### config.mk
export PLATFORM = ihp-sg13g2
export DESIGN_NAME = tmds_gearbox
export DESIGN_NICKNAME = d
export VERILOG_FILES = /design/src/rtl/tmds_gearbox_pkg.sv /design/src/rtl/SyncFifo.sv /design/src/rtl/tmds_gearbox.sv
export SDC_FILE = /design/constraint.sdc
export NUM_CORES = 1
export LEC_CHECK = 0
export ABC_AREA = 1
export BUFFER_PORTS_ARGS = -buffer_cell sg13g2_buf_4
export CAP_MARGIN = 5
export CORE_ASPECT_RATIO = 0.75
export CORE_MARGIN = 20
export CORE_UTILIZATION = 60
export DETAILED_ROUTE_END_ITERATION = 6
export MAX_ROUTING_LAYER = Metal4
export PLACE_DENSITY = 0.82
export SYNTH_ARGS = -nofsm -noshare
export SYNTH_HDL_FRONTEND = slang
export SYNTH_SLANG_ARGS = --single-unit
### constraint.sdc
create_clock -name clock -period 1.3 [get_ports clock]
set_input_delay 0.26 -clock clock [delete_from_list [all_inputs] [get_ports clock]]
set_output_delay 0.26 -clock clock [all_outputs]
set_load 0.01 [all_outputs]
### src/rtl/tmds_gearbox_pkg.sv
// Shared TMDS control symbols and elaboration-time helpers for the output gearbox.
package tmds_gearbox_pkg;

  localparam logic [9:0] CTRL0 = 10'b1101010100;
  localparam logic [9:0] CTRL1 = 10'b0010101011;
  localparam logic [9:0] CTRL2 = 10'b0101010100;
  localparam logic [9:0] CTRL3 = 10'b1010101011;

  // A word must split into a whole number of slices, and at least two of them.
  function automatic bit ratio_ok(input int word_width, input int slice_width);
    if (slice_width <= 0) return 1'b0;
    return ((word_width % slice_width) == 0) && ((word_width / slice_width) >= 2);
  endfunction

endpackage

### src/rtl/SyncFifo.sv
// Single-clock FIFO with registered occupancy; data written on one edge is poppable from the next.
module SyncFifo #(
  parameter int WIDTH      = 40,
  parameter int ADDR_WIDTH = 3
) (
  input  logic                  clock,
  input  logic                  asyncResetN,
  input  logic                  push,
  input  logic [WIDTH-1:0]      push_data,
  input  logic                  pop,
  output logic [WIDTH-1:0]      pop_data,
  output logic                  full,
  output logic                  empty,
  output logic [ADDR_WIDTH:0]   level
);

  localparam int DEPTH = 2 ** ADDR_WIDTH;

  logic [WIDTH-1:0]      mem [DEPTH];
  logic [ADDR_WIDTH-1:0] wr_ptr;
  logic [ADDR_WIDTH-1:0] rd_ptr;
  logic [ADDR_WIDTH:0]   count;
  logic                  do_push;
  logic                  do_pop;

  // Occupancy never exceeds DEPTH, so its top bit alone signals full.
  assign full     = count[ADDR_WIDTH];
  assign empty    = (count == '0);
  assign level    = count;
  assign do_push  = push && !full;
  assign do_pop   = pop && !empty;
  assign pop_data = mem[rd_ptr];

  always_ff @(posedge clock) begin
    if (do_push) mem[wr_ptr] <= push_data;
  end

  always_ff @(posedge clock or negedge asyncResetN) begin
    if (!asyncResetN) begin
      wr_ptr <= '0;
      rd_ptr <= '0;
      count  <= '0;
    end else begin
      if (do_push) wr_ptr <= wr_ptr + ADDR_WIDTH'(1);
      if (do_pop)  rd_ptr <= rd_ptr + ADDR_WIDTH'(1);
      case ({do_push, do_pop})
        2'b10:   count <= count + (ADDR_WIDTH+1)'(1);
        2'b01:   count <= count - (ADDR_WIDTH+1)'(1);
        default: count <= count;
      endcase
    end
  end

endmodule

### src/rtl/tmds_gearbox.sv
// Multi-lane word-to-slice gearbox: buffers wide words in a FIFO and emits them R slices at a time.
module tmds_gearbox
  import tmds_gearbox_pkg::*;
#(
  parameter int CHANNELS        = 4,
  parameter int WORD_WIDTH      = 10,
  parameter int SLICE_WIDTH     = 5,
  parameter int FIFO_ADDR_WIDTH = 3,
  parameter bit MSB_FIRST       = 1'b1
) (
  input  logic                            clock,
  input  logic                            asyncResetN,
  input  logic                            enable,
  input  logic [CHANNELS*WORD_WIDTH-1:0]  wordData,
  input  logic                            wordValid,
  output logic                            wordReady,
  input  logic [CHANNELS*WORD_WIDTH-1:0]  fillWord,
  input  logic                            clearUnderflow,
  output logic [CHANNELS*SLICE_WIDTH-1:0] sliceData,
  output logic                            sliceValid,
  output logic                            underflow,
  output logic [FIFO_ADDR_WIDTH:0]        fifoLevel
);

  localparam int RATIO       = (SLICE_WIDTH > 0) ? WORD_WIDTH / SLICE_WIDTH : 0;
  localparam int PHASE_WIDTH = (RATIO > 1) ? $clog2(RATIO) : 1;
  localparam int BUS_WIDTH   = CHANNELS * WORD_WIDTH;
  localparam int OUT_WIDTH   = CHANNELS * SLICE_WIDTH;
  localparam logic [PHASE_WIDTH-1:0] LAST_PHASE = PHASE_WIDTH'(RATIO - 1);

  generate
    if (!ratio_ok(WORD_WIDTH, SLICE_WIDTH)) begin : g_bad_ratio
      $error("tmds_gearbox: WORD_WIDTH must be a multiple of SLICE_WIDTH with a ratio of at least 2");
    end
  endgenerate

  logic [PHASE_WIDTH-1:0] phase;
  logic [BUS_WIDTH-1:0]   hold;
  logic [BUS_WIDTH-1:0]   fifo_data;
  logic [BUS_WIDTH-1:0]   load_word;
  logic [BUS_WIDTH-1:0]   src_word;
  logic [OUT_WIDTH-1:0]   next_slice;
  logic                   fifo_empty;
  logic                   fifo_full;
  logic                   load_phase;
  logic                   pop;
  logic                   primed;
  logic                   set_underflow;

  function automatic logic [SLICE_WIDTH-1:0] select_slice(
    input logic [WORD_WIDTH-1:0]  word,
    input logic [PHASE_WIDTH-1:0] idx
  );
    int shift;
    if (MSB_FIRST) shift = WORD_WIDTH - SLICE_WIDTH * (int'(idx) + 1);
    else           shift = SLICE_WIDTH * int'(idx);
    return SLICE_WIDTH'(word >> shift);
  endfunction

  SyncFifo #(
    .WIDTH      (BUS_WIDTH),
    .ADDR_WIDTH (FIFO_ADDR_WIDTH)
  ) u_fifo (
    .clock       (clock),
    .asyncResetN (asyncResetN),
    .push        (wordValid),
    .push_data   (wordData),
    .pop         (pop),
    .pop_data    (fifo_data),
    .full        (fifo_full),
    .empty       (fifo_empty),
    .level       (fifoLevel)
  );

  assign wordReady     = !fifo_full;
  assign sliceValid    = primed;
  assign load_phase    = enable && (phase == '0);
  assign pop           = load_phase && !fifo_empty;
  assign load_word     = fifo_empty ? fillWord : fifo_data;
  assign src_word      = (phase == '0) ? load_word : hold;
  assign set_underflow = load_phase && fifo_empty && primed;

  // At phase 0 the first slice comes straight from the word being loaded, not from the stale hold.
  always_comb begin
    next_slice = '0;
    for (int lane = 0; lane < CHANNELS; lane++) begin
      next_slice[lane*SLICE_WIDTH +: SLICE_WIDTH] =
        select_slice(src_word[lane*WORD_WIDTH +: WORD_WIDTH], phase);
    end
  end

  always_ff @(posedge clock or negedge asyncResetN) begin
    if (!asyncResetN) begin
      phase     <= '0;
      hold      <= '0;
      sliceData <= '0;
      primed    <= 1'b0;
    end else if (enable) begin
      phase     <= (phase == LAST_PHASE) ? '0 : phase + PHASE_WIDTH'(1);
      sliceData <= next_slice;
      if (phase == '0) begin
        hold <= load_word;
        if (!fifo_empty) primed <= 1'b1;
      end
    end
  end

  // A fill load that coincides with a clear request still raises the flag.
  always_ff @(posedge clock or negedge asyncResetN) begin
    if (!asyncResetN)        underflow <= 1'b0;
    else if (set_underflow)  underflow <= 1'b1;
    else if (clearUnderflow) underflow <= 1'b0;
  end

endmodule

### ihp-sg13g2_excerpts/config.mk
# From ihp-sg13g2/config.mk (excerpt)
# A value set with ?= is a default, which the design's own settings replace.
export DONT_USE_CELLS += \
sg13g2_lgcp_1 \
sg13g2_sighold \
sg13g2_slgcp_1 \
sg13g2_dfrbp_2
export CORE_MARGIN ?= 17.5
export PLACE_DENSITY ?= 0.65
export MIN_ROUTING_LAYER    ?= Metal2
export MAX_ROUTING_LAYER    ?= Metal5
### ihp-sg13g2_excerpts/tech.lef
# From ihp-sg13g2/lef/sg13g2_tech.lef (excerpt)
LAYER Metal2
  TYPE ROUTING ;
  DIRECTION VERTICAL ;
  PITCH 0.48 ;
  WIDTH 0.20 ;
END Metal2
LAYER Metal3
  TYPE ROUTING ;
  DIRECTION HORIZONTAL ;
  PITCH 0.42 ;
  WIDTH 0.20 ;
END Metal3
LAYER Metal4
  TYPE ROUTING ;
  DIRECTION VERTICAL ;
  PITCH 0.48 ;
  WIDTH 0.20 ;
END Metal4
LAYER Metal5
  TYPE ROUTING ;
  DIRECTION HORIZONTAL ;
  PITCH 0.42 ;
  WIDTH 0.20 ;
END Metal5
# From ihp-sg13g2/lef/sg13g2_stdcell.lef (excerpt)
SITE CoreSite
  CLASS CORE ;
  SIZE 0.48 BY 3.78 ;
END CoreSite
### ihp-sg13g2_excerpts/setRC.tcl
# From ihp-sg13g2/setRC.tcl (excerpt)
# Resistance in kohm and capacitance in pF, per um of wire. Final timing uses extracted values instead.
set_layer_rc -layer Metal2 -resistance 2.53519E-03 -capacitance 1.69121E-04
set_layer_rc -layer Metal3 -resistance 1.54329E-03 -capacitance 1.82832E-04
set_layer_rc -layer Metal4 -resistance 6.31424E-04 -capacitance 1.66454E-04
set_layer_rc -layer Metal5 -resistance 6.84051E-04 -capacitance 8.57431E-05
set_wire_rc -signal -resistance 2.07259E-03 -capacitance 1.73072E-04
set_wire_rc -clock -resistance 2.48603E-03 -capacitance 1.44812E-04
### ihp-sg13g2_excerpts/cells.lib
/* An excerpt, not the whole library; the values are those that the flow read. It holds, for a
   selection of cell families, the type with the most instances after synthesis of run 1. It also
   covers part of the worst setup path after synthesis of run 1. Some of that path's arcs have their
   delay table, in full. Other cells, attributes and tables are omitted. */
/* ihp-sg13g2/lib/sg13g2_stdcell_typ_1p20V_25C.lib */
library (sg13g2_stdcell_typ_1p20V_25C) {
  delay_model : table_lookup;
  capacitive_load_unit (1,pf);
  leakage_power_unit : "1pW";
  time_unit : "1ns";
  voltage_unit : "1V";
  nom_temperature : 25;
  nom_voltage : 1.2;
  operating_conditions (sg13g2_stdcell_typ_1p20V_25C) {
    process : 1;
    temperature : 25;
    voltage : 1.2;
  }
  lu_table_template (TIMING_DELAY_7x7ds1) {
    variable_1 : input_net_transition;
    variable_2 : total_output_net_capacitance;
  }
  cell (sg13g2_buf_4) {
    area : 14.5152;
    pin (X) {
      direction : "output";
      function : "A";
      max_capacitance : 1.2;
      timing () {
        related_pin : "A";
        timing_sense : positive_unate;
        timing_type : combinational;
        cell_rise (TIMING_DELAY_7x7ds1) {
          index_1 ("0.0186, 0.0966, 0.174, 0.3294, 0.6408, 1.263, 2.5074");
          index_2 ("0.001, 0.0936, 0.156, 0.2592, 0.432, 0.72, 1.2");
          values ( \
            "0.0708627, 0.146472, 0.190494, 0.262318, 0.382614, 0.582578, 0.915767", \
            "0.112562, 0.189354, 0.233147, 0.305124, 0.425221, 0.625319, 0.958699", \
            "0.142069, 0.221334, 0.264958, 0.336668, 0.456993, 0.657009, 0.989728", \
            "0.186016, 0.270647, 0.313167, 0.384914, 0.504516, 0.704125, 1.03711", \
            "0.250398, 0.343617, 0.387176, 0.458528, 0.576566, 0.774763, 1.10751", \
            "0.343592, 0.452729, 0.497676, 0.567669, 0.685707, 0.882699, 1.21466", \
            "0.476174, 0.609273, 0.659483, 0.731131, 0.84833, 1.04444, 1.3752" \
          );
        }
      }
    }
    pin (A) {
      direction : "input";
      capacitance : 0.00370215;
      rise_capacitance : 0.0038592;
      fall_capacitance : 0.00354511;
    }
  }
  cell (sg13g2_dfrbpq_1) {
    area : 48.9888;
    cell_leakage_power : 510.516;
    pin (Q) {
      direction : "output";
      function : "IQ";
      max_capacitance : 0.3;
    }
    pin (CLK) {
      direction : "input";
      capacitance : 0.00276968;
      rise_capacitance : 0.00296935;
      fall_capacitance : 0.00253673;
    }
    pin (D) {
      direction : "input";
      capacitance : 0.00141962;
      rise_capacitance : 0.00140953;
      fall_capacitance : 0.00142972;
    }
    pin (RESET_B) {
      direction : "input";
      capacitance : 0.00508666;
      rise_capacitance : 0.00509659;
      fall_capacitance : 0.00507838;
    }
    ff (IQ,IQN) {
      clear : "RESET_B'";
      clocked_on : "CLK";
      next_state : "D";
    }
  }
  cell (sg13g2_nand2_1) {
    area : 7.2576;
    cell_leakage_power : 81.2456;
    pin (Y) {
      direction : "output";
      function : "!(A*B)";
      max_capacitance : 0.3;
    }
    pin (A) {
      direction : "input";
      capacitance : 0.00288593;
      rise_capacitance : 0.00292764;
      fall_capacitance : 0.00284422;
    }
    pin (B) {
      direction : "input";
      capacitance : 0.00297812;
      rise_capacitance : 0.00309603;
      fall_capacitance : 0.0028602;
    }
  }
  cell (sg13g2_nand2_2) {
    area : 10.8864;
    pin (Y) {
      direction : "output";
      function : "!(A*B)";
      max_capacitance : 0.6;
      timing () {
        related_pin : "A";
        timing_sense : negative_unate;
        timing_type : combinational;
        cell_rise (TIMING_DELAY_7x7ds1) {
          index_1 ("0.0186, 0.0966, 0.174, 0.3294, 0.6408, 1.263, 2.5074");
          index_2 ("0.001, 0.0468, 0.078, 0.1296, 0.216, 0.36, 0.6");
          values ( \
            "0.0204448, 0.0866931, 0.130066, 0.201709, 0.321519, 0.521535, 0.854174", \
            "0.0389719, 0.129352, 0.17423, 0.246253, 0.366263, 0.566894, 0.898911", \
            "0.0479238, 0.162963, 0.213153, 0.287989, 0.408361, 0.608127, 0.94122", \
            "0.0586559, 0.215349, 0.278572, 0.365618, 0.493871, 0.696396, 1.0294", \
            "0.0700427, 0.290943, 0.376267, 0.490198, 0.644725, 0.866484, 1.20814", \
            "0.0791267, 0.387389, 0.510154, 0.665455, 0.870482, 1.14542, 1.53377", \
            "0.0791996, 0.503868, 0.678895, 0.90381, 1.19155, 1.56492, 2.05927" \
          );
        }
      }
    }
    pin (A) {
      direction : "input";
      capacitance : 0.00559162;
      rise_capacitance : 0.00568422;
      fall_capacitance : 0.00549903;
    }
    pin (B) {
      direction : "input";
      capacitance : 0.00571313;
      rise_capacitance : 0.00595231;
      fall_capacitance : 0.00547395;
    }
  }
  cell (sg13g2_nor2_2) {
    area : 10.8864;
    pin (Y) {
      direction : "output";
      function : "!(A+B)";
      max_capacitance : 0.3;
      timing () {
        related_pin : "A";
        timing_sense : negative_unate;
        timing_type : combinational;
        cell_fall (TIMING_DELAY_7x7ds1) {
          index_1 ("0.0186, 0.0966, 0.174, 0.3294, 0.6408, 1.263, 2.5074");
          index_2 ("0.001, 0.0234, 0.039, 0.0648, 0.108, 0.18, 0.3");
          values ( \
            "0.0236448, 0.0508169, 0.0683908, 0.097183, 0.145152, 0.224997, 0.357875", \
            "0.0488899, 0.091966, 0.11369, 0.145627, 0.195128, 0.275196, 0.407952", \
            "0.0630889, 0.119788, 0.147083, 0.184969, 0.24015, 0.323685, 0.457255", \
            "0.0821447, 0.160538, 0.196736, 0.246165, 0.313683, 0.409898, 0.552432", \
            "0.107761, 0.21851, 0.269656, 0.336558, 0.427792, 0.549322, 0.718819", \
            "0.140389, 0.295625, 0.369342, 0.466302, 0.592059, 0.759088, 0.979223", \
            "0.180284, 0.392225, 0.497334, 0.637543, 0.821696, 1.05597, 1.36156" \
          );
        }
      }
    }
    pin (A) {
      direction : "input";
      capacitance : 0.00580332;
      rise_capacitance : 0.0057576;
      fall_capacitance : 0.00584904;
    }
    pin (B) {
      direction : "input";
      capacitance : 0.00560432;
      rise_capacitance : 0.00575112;
      fall_capacitance : 0.00545751;
    }
  }
  cell (sg13g2_o21ai_1) {
    area : 9.072;
    cell_leakage_power : 126.64;
    pin (Y) {
      direction : "output";
      function : "!((A1+A2)*B1)";
      max_capacitance : 0.3;
    }
    pin (A1) {
      direction : "input";
      capacitance : 0.00337155;
      rise_capacitance : 0.00346418;
      fall_capacitance : 0.00327892;
    }
    pin (A2) {
      direction : "input";
      capacitance : 0.0033406;
      rise_capacitance : 0.00352754;
      fall_capacitance : 0.00315366;
    }
    pin (B1) {
      direction : "input";
      capacitance : 0.00320963;
      rise_capacitance : 0.00329962;
      fall_capacitance : 0.00311964;
    }
  }
}
* Yosys cells after proc, flatten, opt, wreduce, memory -nomap -nowiden
Memory sizes are Yosys's and may differ from the RTL's. Index checks and enable logic that the tools add are counted.
Storage, ports and cells: flip-flop bits (word level) 73, RAM bits 320, input bits 85, output and inout bits 27, memories kept 1
Cells by class: add/sub/neg operators 7, $mul 1, eq/ne operators 2, shift-type cells 4, multiplexer cells 8, bitwise logic cells 2, reduce and logical (&&, ||, !) cells 12
Memories:
- u_fifo.mem | words 8, bits a word 40, read ports 1, clocked after Yosys merged registers in 0, wr ports 1, RTL line SyncFifo.sv:19 | logic [WIDTH-1:0] mem [DEPTH];
Operator list (number):
- $shr 10x32->5 | 4
- $mux 40 | 2
- $pmux 4 s2 | 1
- $add 3x1->3 const B | 2
- $logic_and 1x1->1 | 6
- $sub 4x5->6 const A | 1
- $mul 3x2->5 const A | 1
- $mux 1 | 5
- $add 4x1->4 const B | 1
- $logic_not 4->1 | 1
- $reduce_bool 2->1 | 2
- $sub 4x1->4 const B | 1
- $reduce_and 3->1 | 1
- $add 1x1->2 const B | 1
- $eq 2x1->1 const B | 1
- $eq 2x2->1 const B | 1
- $logic_not 1->1 | 2
- $not 1->1 | 2
- $add 1x1->1 const B | 1

* Depth between registers and ports, before layout
Gate-level depths: netlist of run 1.
depth in word-level cells 6, gate-level depth with buffers 11

* Hierarchy
A second synthesis of run 1 with hierarchy kept.
Second synthesis, totals: cell total of the unflattened synthesis 1906, area total of the unflattened synthesis 32138.9 µm²
By module, submodules not included:
- SyncFifo | times used 1, cells each 1552, area an instance 27592.0 µm², seq. area each 16166.3 µm²
- tmds_gearbox | times used 1, cells each 354, area an instance 4546.9 µm², seq. area each 2106.5 µm²

* Worst setup path before layout of run 1
No wires, ideal clock.
path type register to register, start register u_fifo.count[3] (netlist: u_fifo.level[3]), end register u_fifo.count[1] (netlist: u_fifo.level[1]), library setup time 124 ps, arrival time 885 ps, slack 290 ps, cell stages (with the launch flop) 10, buffers on the path 2, cells stage by stage dfrbpq_1 -> nor2_2 -> nand2_1 -> buf_4 -> nand3_1 -> buf_4 -> nand2_2 -> nor2b_2 -> xnor2_1 -> a21oi_1
Between the ends: cells in the longest elaborated chain, start to end 6, elaborated cells on any way between the ends 10, those cells by class eq/ne: 2; mux: 1; reduce/logical: 7
RTL lines:
- from (decl) | RTL line SyncFifo.sv:22 | logic [ADDR_WIDTH:0] count;
- from (signal assigned) | RTL line SyncFifo.sv:47 | 2'b10: count <= count + (ADDR_WIDTH+1)'(1);
- from (signal assigned) | RTL line SyncFifo.sv:48 | 2'b01: count <= count - (ADDR_WIDTH+1)'(1);
- from (signal assigned) | RTL line SyncFifo.sv:49 | default: count <= count;
- $logic_not 4->1 | RTL line SyncFifo.sv:28 | assign empty = (count == '0);
- $logic_not 1->1 | RTL line SyncFifo.sv:31, tmds_gearbox.sv:78
- $logic_and 1x1->1 | RTL line tmds_gearbox.sv:78 | assign pop = load_phase && !fifo_empty;
- $logic_and 1x1->1 | RTL line SyncFifo.sv:31 | assign do_pop = pop && !empty;
- $eq 2x1->1 or $eq 2x2->1 (tied branches) | RTL line SyncFifo.sv:46 | case ({do_push, do_pop})
- $pmux 4 s2 or $reduce_bool 2->1 (tied branches)
Several ways; a longest one is shown, not always the timed one. A chain may end at the register's enable or synchronous reset.

* Final worst setup path of run 1
start register u_fifo.count[3] (netlist: u_fifo.level[3]), end memory u_fifo.mem[4][14]
Between the ends: cells in the longest elaborated chain, start to end 4
RTL lines:
- $logic_not 1->1 | RTL line SyncFifo.sv:30 | assign do_push = push && !full;
- $logic_and 1x1->1 | RTL line SyncFifo.sv:30
- $mux 1 | RTL line SyncFifo.sv:35 | if (do_push) mem[wr_ptr] <= push_data;
- $mux 1 (implied by the code) | RTL line SyncFifo.sv:35
- to (decl) | RTL line SyncFifo.sv:19
No other way between the ends.

* The excerpt's cells in the synthesized netlist of run 1
Instances and area:
- nand2_1 | number 392, area 2845.0 µm²
- dfrbpq_1 | number 373, area 18272.8 µm²
- o21ai_1 | number 340, area 3084.5 µm²
- buf_4 | number 41, area 595.1 µm²
- nand2_2 | number 8, area 87.1 µm²
- nor2_2 | number 7, area 76.2 µm²
- other types (23) | number 783, area 7464.6 µm²
- total | number 1944, area 32425.3 µm²

* Cell delays on the worst setup path before layout of run 1
No wires, ideal clock.
Launch: path type register to register, launch clock arrival 0.0000 ns
Arc by arc:
- dfrbpq_1 | pins CLK to Q, edge in and out rise to rise, slew at the input 0.0000 ns, load 0.0340 pF, cell delay 0.2419 ns
- nor2_2 | pins A to Y, edge in and out rise to fall, slew at the input 0.1456 ns, load 0.0029 pF, cell delay 0.0622 ns
- nand2_1 | pins B to Y, edge in and out fall to rise, slew at the input 0.0384 ns, load 0.0039 pF, cell delay 0.0417 ns
- buf_4 | pins A to X, edge in and out rise to rise, slew at the input 0.0329 ns, load 0.0223 pF, cell delay 0.0960 ns
- nand3_1 | pins A to Y, edge in and out rise to fall, slew at the input 0.0399 ns, load 0.0036 pF, cell delay 0.0667 ns
- buf_4 | pins A to X, edge in and out fall to fall, slew at the input 0.0576 ns, load 0.0249 pF, cell delay 0.0979 ns
- nand2_2 | pins A to Y, edge in and out fall to rise, slew at the input 0.0349 ns, load 0.0085 pF, cell delay 0.0360 ns
- nor2b_2 | pins B_N to Y, edge in and out rise to rise, slew at the input 0.0368 ns, load 0.0051 pF, cell delay 0.0996 ns
- xnor2_1 | pins B to Y, edge in and out rise to rise, slew at the input 0.0424 ns, load 0.0030 pF, cell delay 0.0839 ns
- a21oi_1 | pins A1 to Y, edge in and out rise to fall, slew at the input 0.0672 ns, load 0.0014 pF, cell delay 0.0596 ns
End of the path: arrival time 0.8854 ns, required time 1.1756 ns, slack 0.2902 ns

==> flow_summary.json, run 1 <==
{
  "wl_per_cell_um": 27.8,
  "hp-class": "in2reg",
  "rsz0062_at_grt": "yes",
  "grt.overflow.total": 0,
  "die_area_um2": 74400,
  "grt_antenna_before_repair": 0,
  "avgViaCountPerCell": 6.00,
  "finalSetupViolCount": 0,
  "nets": 2631,
  "synthesis.area_um2": 32400,
  "totalWireLength_um": 70800,
  "n_fill_cell": 2277,
  "ys_seq_area_share_pct": 56.4,
  "fin_crit_sh_pct": 96.2,
  "cp_max_fo": 8,
  "p_per_area_nw_per_um2": 1200,
  "ir_worst_vdd_mv": 30.4,
  "clkTransAtPathRegs_ps": 30,
  "tightest_slew_ps": 287,
  "worstSetupPathType": "reg2reg",
  "yosysMostFrequentCell": "nand2_1",
  "diodes": 0,
  "hpwl_um": 54300,
  "synth_cell_type_count": 29,
  "rows": 52,
  "core_area_um2": 52600,
  "start_util_pct": 61.6,
  "yosys.area.top_type_share_pct": 56.4,
  "tap_cells": 0,
  "syn_inst": 1944,
  "slew_viol_final": 0,
  "grt_usage_pct": 17.0,
  "status": "complete, no violations",
  "cp_data_arrival_time_ps": 1440,
  "reg2reg_from": "u_fifo.level[3]$_DFFE_PN0P_",
  "fmax_ghz": 0.800,
  "min_from": "wordData[11]",
  "grt_first_pass_wirelength_um": 109000,
  "avgSynthCellArea_um2": 16.7,
  "grt_max_degree": 9,
  "htreeDepth": 3,
  "insertion_delay_ps": 330,
  "synth_area_leader_cell": "dfrbpq_1",
  "synth_area_leaders": "dfrbpq_1 56%, o21ai_1 9.5%, nand2_1 8.8%",
  "ys_warn_count": 1,
  "io_buffers": 111,
  "skew_ps": 10.0,
  "cp.required_ps": 1490,
  "drive_above_1_share_pct": 13.1,
  "clockBufferDepth": 3,
  "min_period_ps": 1250,
  "yosys_register_bits": 373,
  "route.detailed.drc": 0,
  "routedLengthmetal2_um": 34600,
  "gp_congestion": 0.619,
  "metal4WireLength_um": 3560,
  "die_w_um": 308,
  "cts_root_buffer": "buf_8",
  "dr_total_vias": 15300,
  "cts_hold_buf": 0,
  "cts_buffers": 56,
  "area_delta_synth_final_pct": 21.0,
  "dp_cells": 2486,
  "cts_tree": "built",
  "crit_path_end_kind": "register",
  "p_leak_nw": 1120,
  "first_iter_violations": 899,
  "ant_nets": 0,
  "ios": 112,
  "holdWs_ps": 99.2,
  "maxCapViolations": 0,
  "drv_fanout": 0,
  "wl_metal3_um": 32600,
  "relSlewSlack_pct": 88.6,
  "ys.flop_type": "dfrbpq_1",
  "crit_path_start": "u_fifo.level[3]$_DFFE_PN0P_",
  "firstDrtPassIters": 5,
  "fin_cells": 2546,
  "cp-start-kind": "register",
  "die_h_um": 241,
  "first_global_vias": 15500,
  "synthTopCellsByCount": "392 x nand2_1, 373 x dfrbpq_1, 340 x o21ai_1, 194 x a21oi_1, 143 x nand3_1",
  "clock-sinks": 373,
  "hold_viol_final": 0
}
sequential cells by signal (all words and copies together), names as in the netlist:
signal / count
phase: 1
u_fifo.wr_ptr: 3
hold: 20
sliceData: 20
u_fifo.mem: 320
u_fifo.rd_ptr: 3
sliceValid: 1
u_fifo.level: 4
underflow: 1
power by group:
| group | internal [mW] | switching, mW |
|---|---|---|
| Sequential | 22.8 | 1.92 |
| Combinational | 5.35 | 7.72 |
| Clock | 5.90 | 3.27 |
| Total | 34.0 | 12.9 |
metal layers:
layer,up-vias,share of wire [%],GRT usage [%]
Metal1,7675,-,-
Metal2,7075,49,29.3
Metal3,536,46,20.5
Metal4,0,5.0,0.258
Metal5,-,0,-
area by class of cell:
class                   count  area, um2  share of cell area [%]
multi-input cells        1306      11200                    28.6
inverters                 118        691                    1.76
tie cells                 320       2320                    5.92
flip-flops and latches    373      18300                    46.6
repair buffers            371       4300                    11.0
clock buffers              58       2410                    6.15
cells by family (layout without fill, tap and decap cells):
kind of cell    count (synthesis)  count (layout)  synth area share [%]
compound gates                580             580                  16.5
xor+xnor                        9               9                 0.403
buf+inv                       264             547                  9.08
flops                         373             373                  56.4
other cells                     1             320                0.0224
simple gates                  717             717                  17.6
placed cells by master (no fill, tap or decap):
cell	Yosys	layout
nand2_1	392	391
dfrbpq_1	373	370
o21ai_1	340	340
tiehi	1	320
a21oi_1	194	190
nand3_1	143	143
buf_4	41	142
buf_1	14	133
inv_1	109	107
nand2b_1	87	87
buf_2	54	70
nor2_1	61	61
buf_16	9	49
a22oi_1	43	43
buf_8	28	35
nor2b_1	13	12
nand2_2	8	9
nor2_2	7	7
xnor2_1	7	7
inv_4	5	5
inv_2	3	5
a21oi_2	1	5
dfrbpq_2	0	3
nand4_1	2	2
nor2b_2	1	2
xor2_1	2	2
nor3_1	2	2
a221oi_1	2	2
inv_8	1	1
and2_1	1	1
final timing paths:
kind / to / slack (ps) / depth (start not counted)
worst max-delay path: u_fifo.mem[4][14]$_DFFE_PP_ / 50 / 9
worst min-delay path: u_fifo.mem[5][11]$_DFFE_PP_ / 100 / 3
worst max register to register: u_fifo.mem[4][14]$_DFFE_PP_ / 50 / 9
worst min register to register: u_fifo.mem[0][0]$_DFFE_PP_ / 280 / 2
max in group asynchronous: phase$_DFFE_PN0P_ / 700 / 3
min in group asynchronous: sliceData[4]$_DFFE_PN0P_ / 170 / 1
per-stage QoR:
stage          total power, mW  area, um2  util (%)  worst slack, ps  setup TNS [ps]
2_1_floorplan             32.9      34700         -              290               0
3_3_place_gp              36.6      36700      69.7             21.7               0
3_5_place_dp              37.3      36700      69.7            -66.8            -307
4_1_cts                   46.6      39200      74.4             6.97               0
5_1_grt                   49.0      39200      74.5            -32.3            -157
6_report                  47.0      39200      74.5             49.9               0
worst max-delay path, stage by stage (launching register included):
cell and delay, ps:
dfrbpq_2 230, inv_8 30, nand2_2 110, nor2_2 130
nand2_1 150, buf_8 140, buf_16 90, buf_1 110
nand2_1 80, o21ai_1 60
timing repair:
action / 4_1_cts / 5_1_grt
setup buffers: 1 / 1
pin swaps: 0 / 2
resized for setup: 2 / 23
endpoints found under the setup margin: 8 / 30
endpoints found under the hold margin: 0 / 0
(Power assumes the default switching activity.)
==> inputs of run 2 (changes only) <==
CORE_UTILIZATION = 54   (was 60)
PLACE_DENSITY = 0.78   (was 0.82)
clock period = 1.1 ns   (was 1.3 ns; I/O delays follow)
==> run 2 against run 1 <==
- the flow now finishes with violations (negative setup slack)
- via count up 22%
- setup slack got worse by 310 ps
- clock skew decreased by 1.4 ps
- cell count increased by 5.9%
- largest power group unchanged
- wire length is 42% higher
- fmax is 8.0% lower
- sequential share of layout area is 8.2 points lower
- clock power grew 30%
- combinational power is 90% higher
==> flow_summary.json, run 2 (same netlist as run 1, synthesis figures left out) <==
{
  "status": "finished, violations left",
  "violations": "negative setup slack",
  "avgViaCountPerCell": 6.90,
  "insertion_delay_ps": 280,
  "cp.required_ps": 1230,
  "maxCapViolations": 0,
  "n_fill_cell": 1774,
  "cp_common_cell": "buf_1",
  "critical_path.top_delay_family": "buffers and inverters",
  "hpwl_um": 55600,
  "finalSetupViolCount": 343,
  "p_sw_mw": 20.0,
  "clkTransAtPathRegs_ps": 30,
  "start_util_pct": 55.2,
  "cp_data_arrival_time_ps": 1490,
  "grt_antenna_before_repair": 0,
  "pwr-share-clk_pct": 17.8,
  "grt_first_pass_wirelength_um": 121000,
  "ios": 112,
  "core_area_um2": 58800,
  "p_per_area_nw_per_um2": 1400,
  "route.detailed.drc": 0,
  "min_period_ps": 1360,
  "multiInputGateArea_um2": 12200,
  "p_comb_share_pct": 37.4,
  "firstDrtPassIters": 5,
  "crit_path_cell_trace": "inv_8 > nand2_2 > nor2_2 > buf_1 > nand3_1 > buf_4 > buf_16 > buf_1 > buf_2 > o21ai_1",
  "skew_ps": 8.65,
  "seqPwrFrac_pct": 44.8,
  "slew_viol_final": 0,
  "totalWireLength_um": 101000,
  "largest_reg_flops": 320,
  "die_area_um2": 81500,
  "fin_cells": 2697,
  "htreeDepth": 3,
  "diodes": 0,
  "holdWs_ps": 100,
  "cp_max_fo": 5,
  "switching_share_pct": 29.9,
  "seqCellArea_um2": 18300,
  "place_area_um2": 38300,
  "tightest_slew_ps": 286,
  "regMostFlops": "u_fifo.mem",
  "cts_buffers": 56,
  "fin_tns_setup_ps": -32790,
  "clock-sinks": 373,
  "postLayoutSetupSlackWorst_ps": -258,
  "p_int_mw": 46.7,
  "ir_worst_vdd_mv": 30.2,
  "cts_root_buffer": "buf_16",
  "drv_fanout": 0,
  "tap_cells": 0,
  "ant_nets": 0,
  "hp-class": "in2reg",
  "hold_viol_final": 0,
  "p_leak_nw": 1290,
  "rows": 55,
  "final_common_cell": "dfrbpq_1",
  "worstSetupPathType": "reg2reg",
  "fin_crit_sh_pct": 123,
  "die_h_um": 252,
  "path_buf_inv": 6,
  "final_cell_mix": "370 x dfrbpq_1, 340 x o21ai_1, 320 x tiehi, 258 x nand2_1, 187 x buf_16",
  "drive_above_1_share_pct": 27.3,
  "grt_max_degree": 9,
  "relSlewSlack_pct": 88.6,
  "gp_congestion": 0.600,
  "max_stage_delay_ps": 210,
  "dp_cells": 2566,
  "cts_tree": "built",
  "place_ws_ps": -254,
  "critPathSlowestCell": "dfrbpq_2",
  "grt_usage_pct": 17.3,
  "clockBufferDepth": 3,
  "area_delta_synth_final_pct": 46.7,
  "fmax_ghz": 0.736,
  "io_buffers": 111,
  "total_power_mw": 66.7,
  "final_util_pct": 80.9,
  "rsz0062_at_grt": "yes",
  "first_global_vias": 16300,
  "dr_total_vias": 18600,
  "first_iter_violations": 2096,
  "wl_per_cell_um": 37.3,
  "cp-start-kind": "register",
  "reg.largest.list": "u_fifo.mem x320, hold x20, sliceData x20",
  "nets": 2782,
  "die_w_um": 323,
  "crit_path_end_kind": "register",
  "design_area_um2": 47600,
  "grt.overflow.total": 0
}
-- run 2: worst paths after layout --
check                                            startpoint                            to  slack (ps)  cells after the start
worst max-delay path            u_fifo.level[3]$_DFFE_PN0P_   u_fifo.mem[2][37]$_DFFE_PP_        -260                     10
worst min-delay path                         clearUnderflow         underflow$_DFFE_PN0P_         100                      2
worst max register to register  u_fifo.level[3]$_DFFE_PN0P_   u_fifo.mem[2][37]$_DFFE_PP_        -260                     10
worst min register to register  u_fifo.mem[0][31]$_DFFE_PP_   u_fifo.mem[0][31]$_DFFE_PP_         290                      2
max in group asynchronous                       asyncResetN      sliceData[2]$_DFFE_PN0P_         490                      3
min in group asynchronous                       asyncResetN  u_fifo.rd_ptr[0]$_DFFE_PN0P_         180                      1
-- run 2: timing repair --
| action | in CTS | in global routing |
|---|---|---|
| pin swaps | 37 | 65 |
| resized for setup | 268 | 414 |
| setup endpoints to repair | 341 | 360 |
| setup buffers | 34 | 56 |
| hold buffers | 0 | 0 |
| endpoints found under the hold margin | 0 | 0 |
-- run 2: routing by layer --
metal	vias to the layer above	track usage, %	wire, um
Metal3	1784	19.5	39100
Metal4	0	0.769	13800
Metal2	8814	31.1	47800
Metal5	-	-	0
Metal1	8001	-	-
-- run 2: cell type report --
type / instances / share of cell area [%]
Clock buffer: 58 / 5.49
Tie cell: 320 / 4.88
Multi-Input combinational cell: 1306 / 25.6
Sequential cell: 373 / 38.4
Inverter: 118 / 1.50
Timing Repair Buffer: 522 / 24.1
-- run 2: worst reg2reg max path, stage by stage, from the launching register on --
cell	delay, ps
dfrbpq_2	210
inv_8	30
nand2_2	110
nor2_2	130
buf_1	100
nand3_1	100
buf_4	130
buf_16	90
buf_1	80
buf_2	100
o21ai_1	140
-- run 2: power groups by stage --
stage	Combinational [mW]	Sequential (mW)	Clock (mW)
global placement	15.9	29.0	0
global route	26.3	30.2	12.2
finish	24.9	29.9	11.9
floorplan	10.4	28.5	0
detailed placement	16.4	29.2	0
CTS	18.8	29.2	11.6
==> inputs of run 3 (changes only) <==
==> constraint.sdc (replaced) <==
create_clock -name clock -period 1.1 [get_ports clock]
set_input_delay 0.22 -clock clock [delete_from_list [all_inputs] [get_ports clock]]
set_output_delay 0.22 -clock clock [all_outputs]
set_load 0.05 [all_outputs]
==> run 3 against run 2 <==
- the flow still finishes with violations (negative setup slack)
- utilization shrank 0.48 points
- wire length fell by 4.1%
- setup slack got worse by 34 ps
- global-route usage shrank 0.065 points
==> flow_summary.json, run 3 (same netlist as run 1, synthesis figures left out) <==
{
  "diodes": 0,
  "max_stage_delay_ps": 230,
  "hold_viol_final": 0,
  "final_common_cell": "dfrbpq_1",
  "metal4WireLength_um": 9770,
  "total_power_mw": 67.4,
  "fin_crit_sh_pct": 127,
  "drive_above_1_share_pct": 27.5,
  "die_area_um2": 81500,
  "fin_tns_setup_ps": -40920,
  "cp_max_fo": 8,
  "design_area_um2": 47300,
  "postLayoutSetupSlackWorst_ps": -292,
  "skew_ps": 13.7,
  "finalSetupViolCount": 364,
  "gp_congestion": 0.592,
  "route.detailed.drc": 0,
  "drv_fanout": 0,
  "reg2reg_from": "u_fifo.rd_ptr[0]$_DFFE_PN0P_",
  "avgViaCountPerCell": 6.74,
  "grt_max_degree": 9,
  "rr_worst_depth": 12,
  "final_cell_mix": "368 x dfrbpq_1, 340 x o21ai_1, 320 x tiehi, 268 x nand2_1, 180 x buf_16",
  "htreeDepth": 3,
  "n_fill_cell": 1769,
  "wl_metal3_um": 39500,
  "worstHoldEndpoint": "u_fifo.mem[5][19]$_DFFE_PP_",
  "grt_antenna_before_repair": 0,
  "worstSetupPathType": "reg2reg",
  "place_area_um2": 37900,
  "p_leak_nw": 1300,
  "cp_data_arrival_time_ps": 1550,
  "rsz0062_at_grt": "yes",
  "hold_depth": 3,
  "min_period_ps": 1390,
  "violations": "negative setup slack",
  "routedLengthmetal2_um": 47300,
  "hpwl_um": 55200,
  "cts_buffers": 56,
  "tightest_slew_ps": 335,
  "nets": 2783,
  "min_from": "wordData[19]",
  "clockBufferDepth": 3,
  "cts_tree": "built",
  "firstDrtPassIters": 5,
  "ir_worst_vdd_mv": 48.6,
  "grt_usage_pct": 17.2,
  "ios": 112,
  "crit_path_end_kind": "register",
  "crit_path_start": "u_fifo.rd_ptr[0]$_DFFE_PN0P_",
  "io_buffers": 111,
  "core_area_um2": 58800,
  "cts_root_buffer": "buf_16",
  "status": "finished, violations left",
  "critPathSlowestCell": "dfrbpq_2",
  "crit_path_cell_trace": "buf_2 > buf_8 > inv_16 > buf_16 > buf_16 > nor2_1 > nor3_1 > nand2b_1 > o21ai_1 > nand2_1 > nand2_1 > nand2_1",
  "ant_nets": 0,
  "tap_cells": 0,
  "timing.rr.end": "sliceData[13]$_DFFE_PN0P_",
  "grt_first_pass_wirelength_um": 121000,
  "cp_common_cell": "nand2_1",
  "maxCapViolations": 0,
  "r2r_setup_slack_ps": -290,
  "critical_path.top_delay_family": "simple AND/OR/NAND/NOR gates",
  "largest_reg_flops": 320,
  "grt.overflow.total": 0,
  "p_per_area_nw_per_um2": 1430,
  "cp.required_ps": 1260,
  "rows": 55,
  "relSlewSlack_pct": 86.7,
  "reg.largest.list": "u_fifo.mem x320, hold x20, sliceData x20",
  "hp-class": "in2reg",
  "clkTransAtPathRegs_ps": 30,
  "regMostFlops": "u_fifo.mem",
  "first_iter_violations": 1912,
  "fmax_ghz": 0.718,
  "clock-sinks": 373,
  "wl_per_cell_um": 35.8,
  "die_w_um": 323,
  "totalWireLength_um": 96600,
  "insertion_delay_ps": 280,
  "die_h_um": 252,
  "first_global_vias": 16200,
  "dr_total_vias": 18200,
  "slew_viol_final": 0,
  "start_util_pct": 55.2,
  "area_delta_synth_final_pct": 45.8,
  "cp-start-kind": "register",
  "path_buf_inv": 5
}
## run 3: where the power goes
group,internal [mW],switching [mW]
registers,27.0,2.78
clock network,7.61,4.24
logic,12.4,13.4
total,47.0,20.4
## run 3: layout make-up
class	count	area, um2	share of cell area (%)
sequential	373	18300	38.7
multi-input combinational	1306	12200	25.9
timing repair buffer	523	11100	23.5
clock buffer	58	2610	5.52
tie	320	2320	4.91
inverter	118	728	1.54
## run 3: worst max-delay path by stage
stage	endpoint	slack, ps	depth (start not counted)
2_1_floorplan	u_fifo.level[1]$_DFFE_PN0P_	9	9
5_1_grt	sliceData[13]$_DFFE_PN0P_	-350	12
3_5_place_dp	u_fifo.mem[5][35]$_DFFE_PP_	-210	10
6_report	sliceData[13]$_DFFE_PN0P_	-290	12
4_1_cts	hold[31]$_DFFE_PN0P_	-90	10
3_3_place_gp	sliceData[6]$_DFFE_PN0P_	-140	8
## run 3: timing repair
action                                  CTS  global route
setup buffers                            49            59
cloned                                    0             0
pin swaps                                55            93
gates resized for setup                 359           324
hold buffers                              0             0
endpoints found under the setup margin  347           366
## run 3: through the flow
step	cells	hold WS [ps]	worst slack, ps	util [%]
5_1_grt	2698	56.2	-347	80.4
4_1_cts	2650	68.1	-90.2	75.2
3_3_place_gp	2545	274	-140	64.5
3_5_place_dp	2547	278	-207	64.5
2_1_floorplan	2263	264	8.62	-
6_report	2698	103	-292	80.4
## run 3: tightest hold or removal path: cells and delay by family
kind            cells  cell delay, ps
simple gates        1              30
buf+inv             1              60
compound gates      1              30
## run 3: per-layer routing
metal   part of all wire (%)  GRT usage, %
Metal4                    10         0.469
Metal2                    49          31.0
Metal3                    41          19.7
Metal5                     0             -
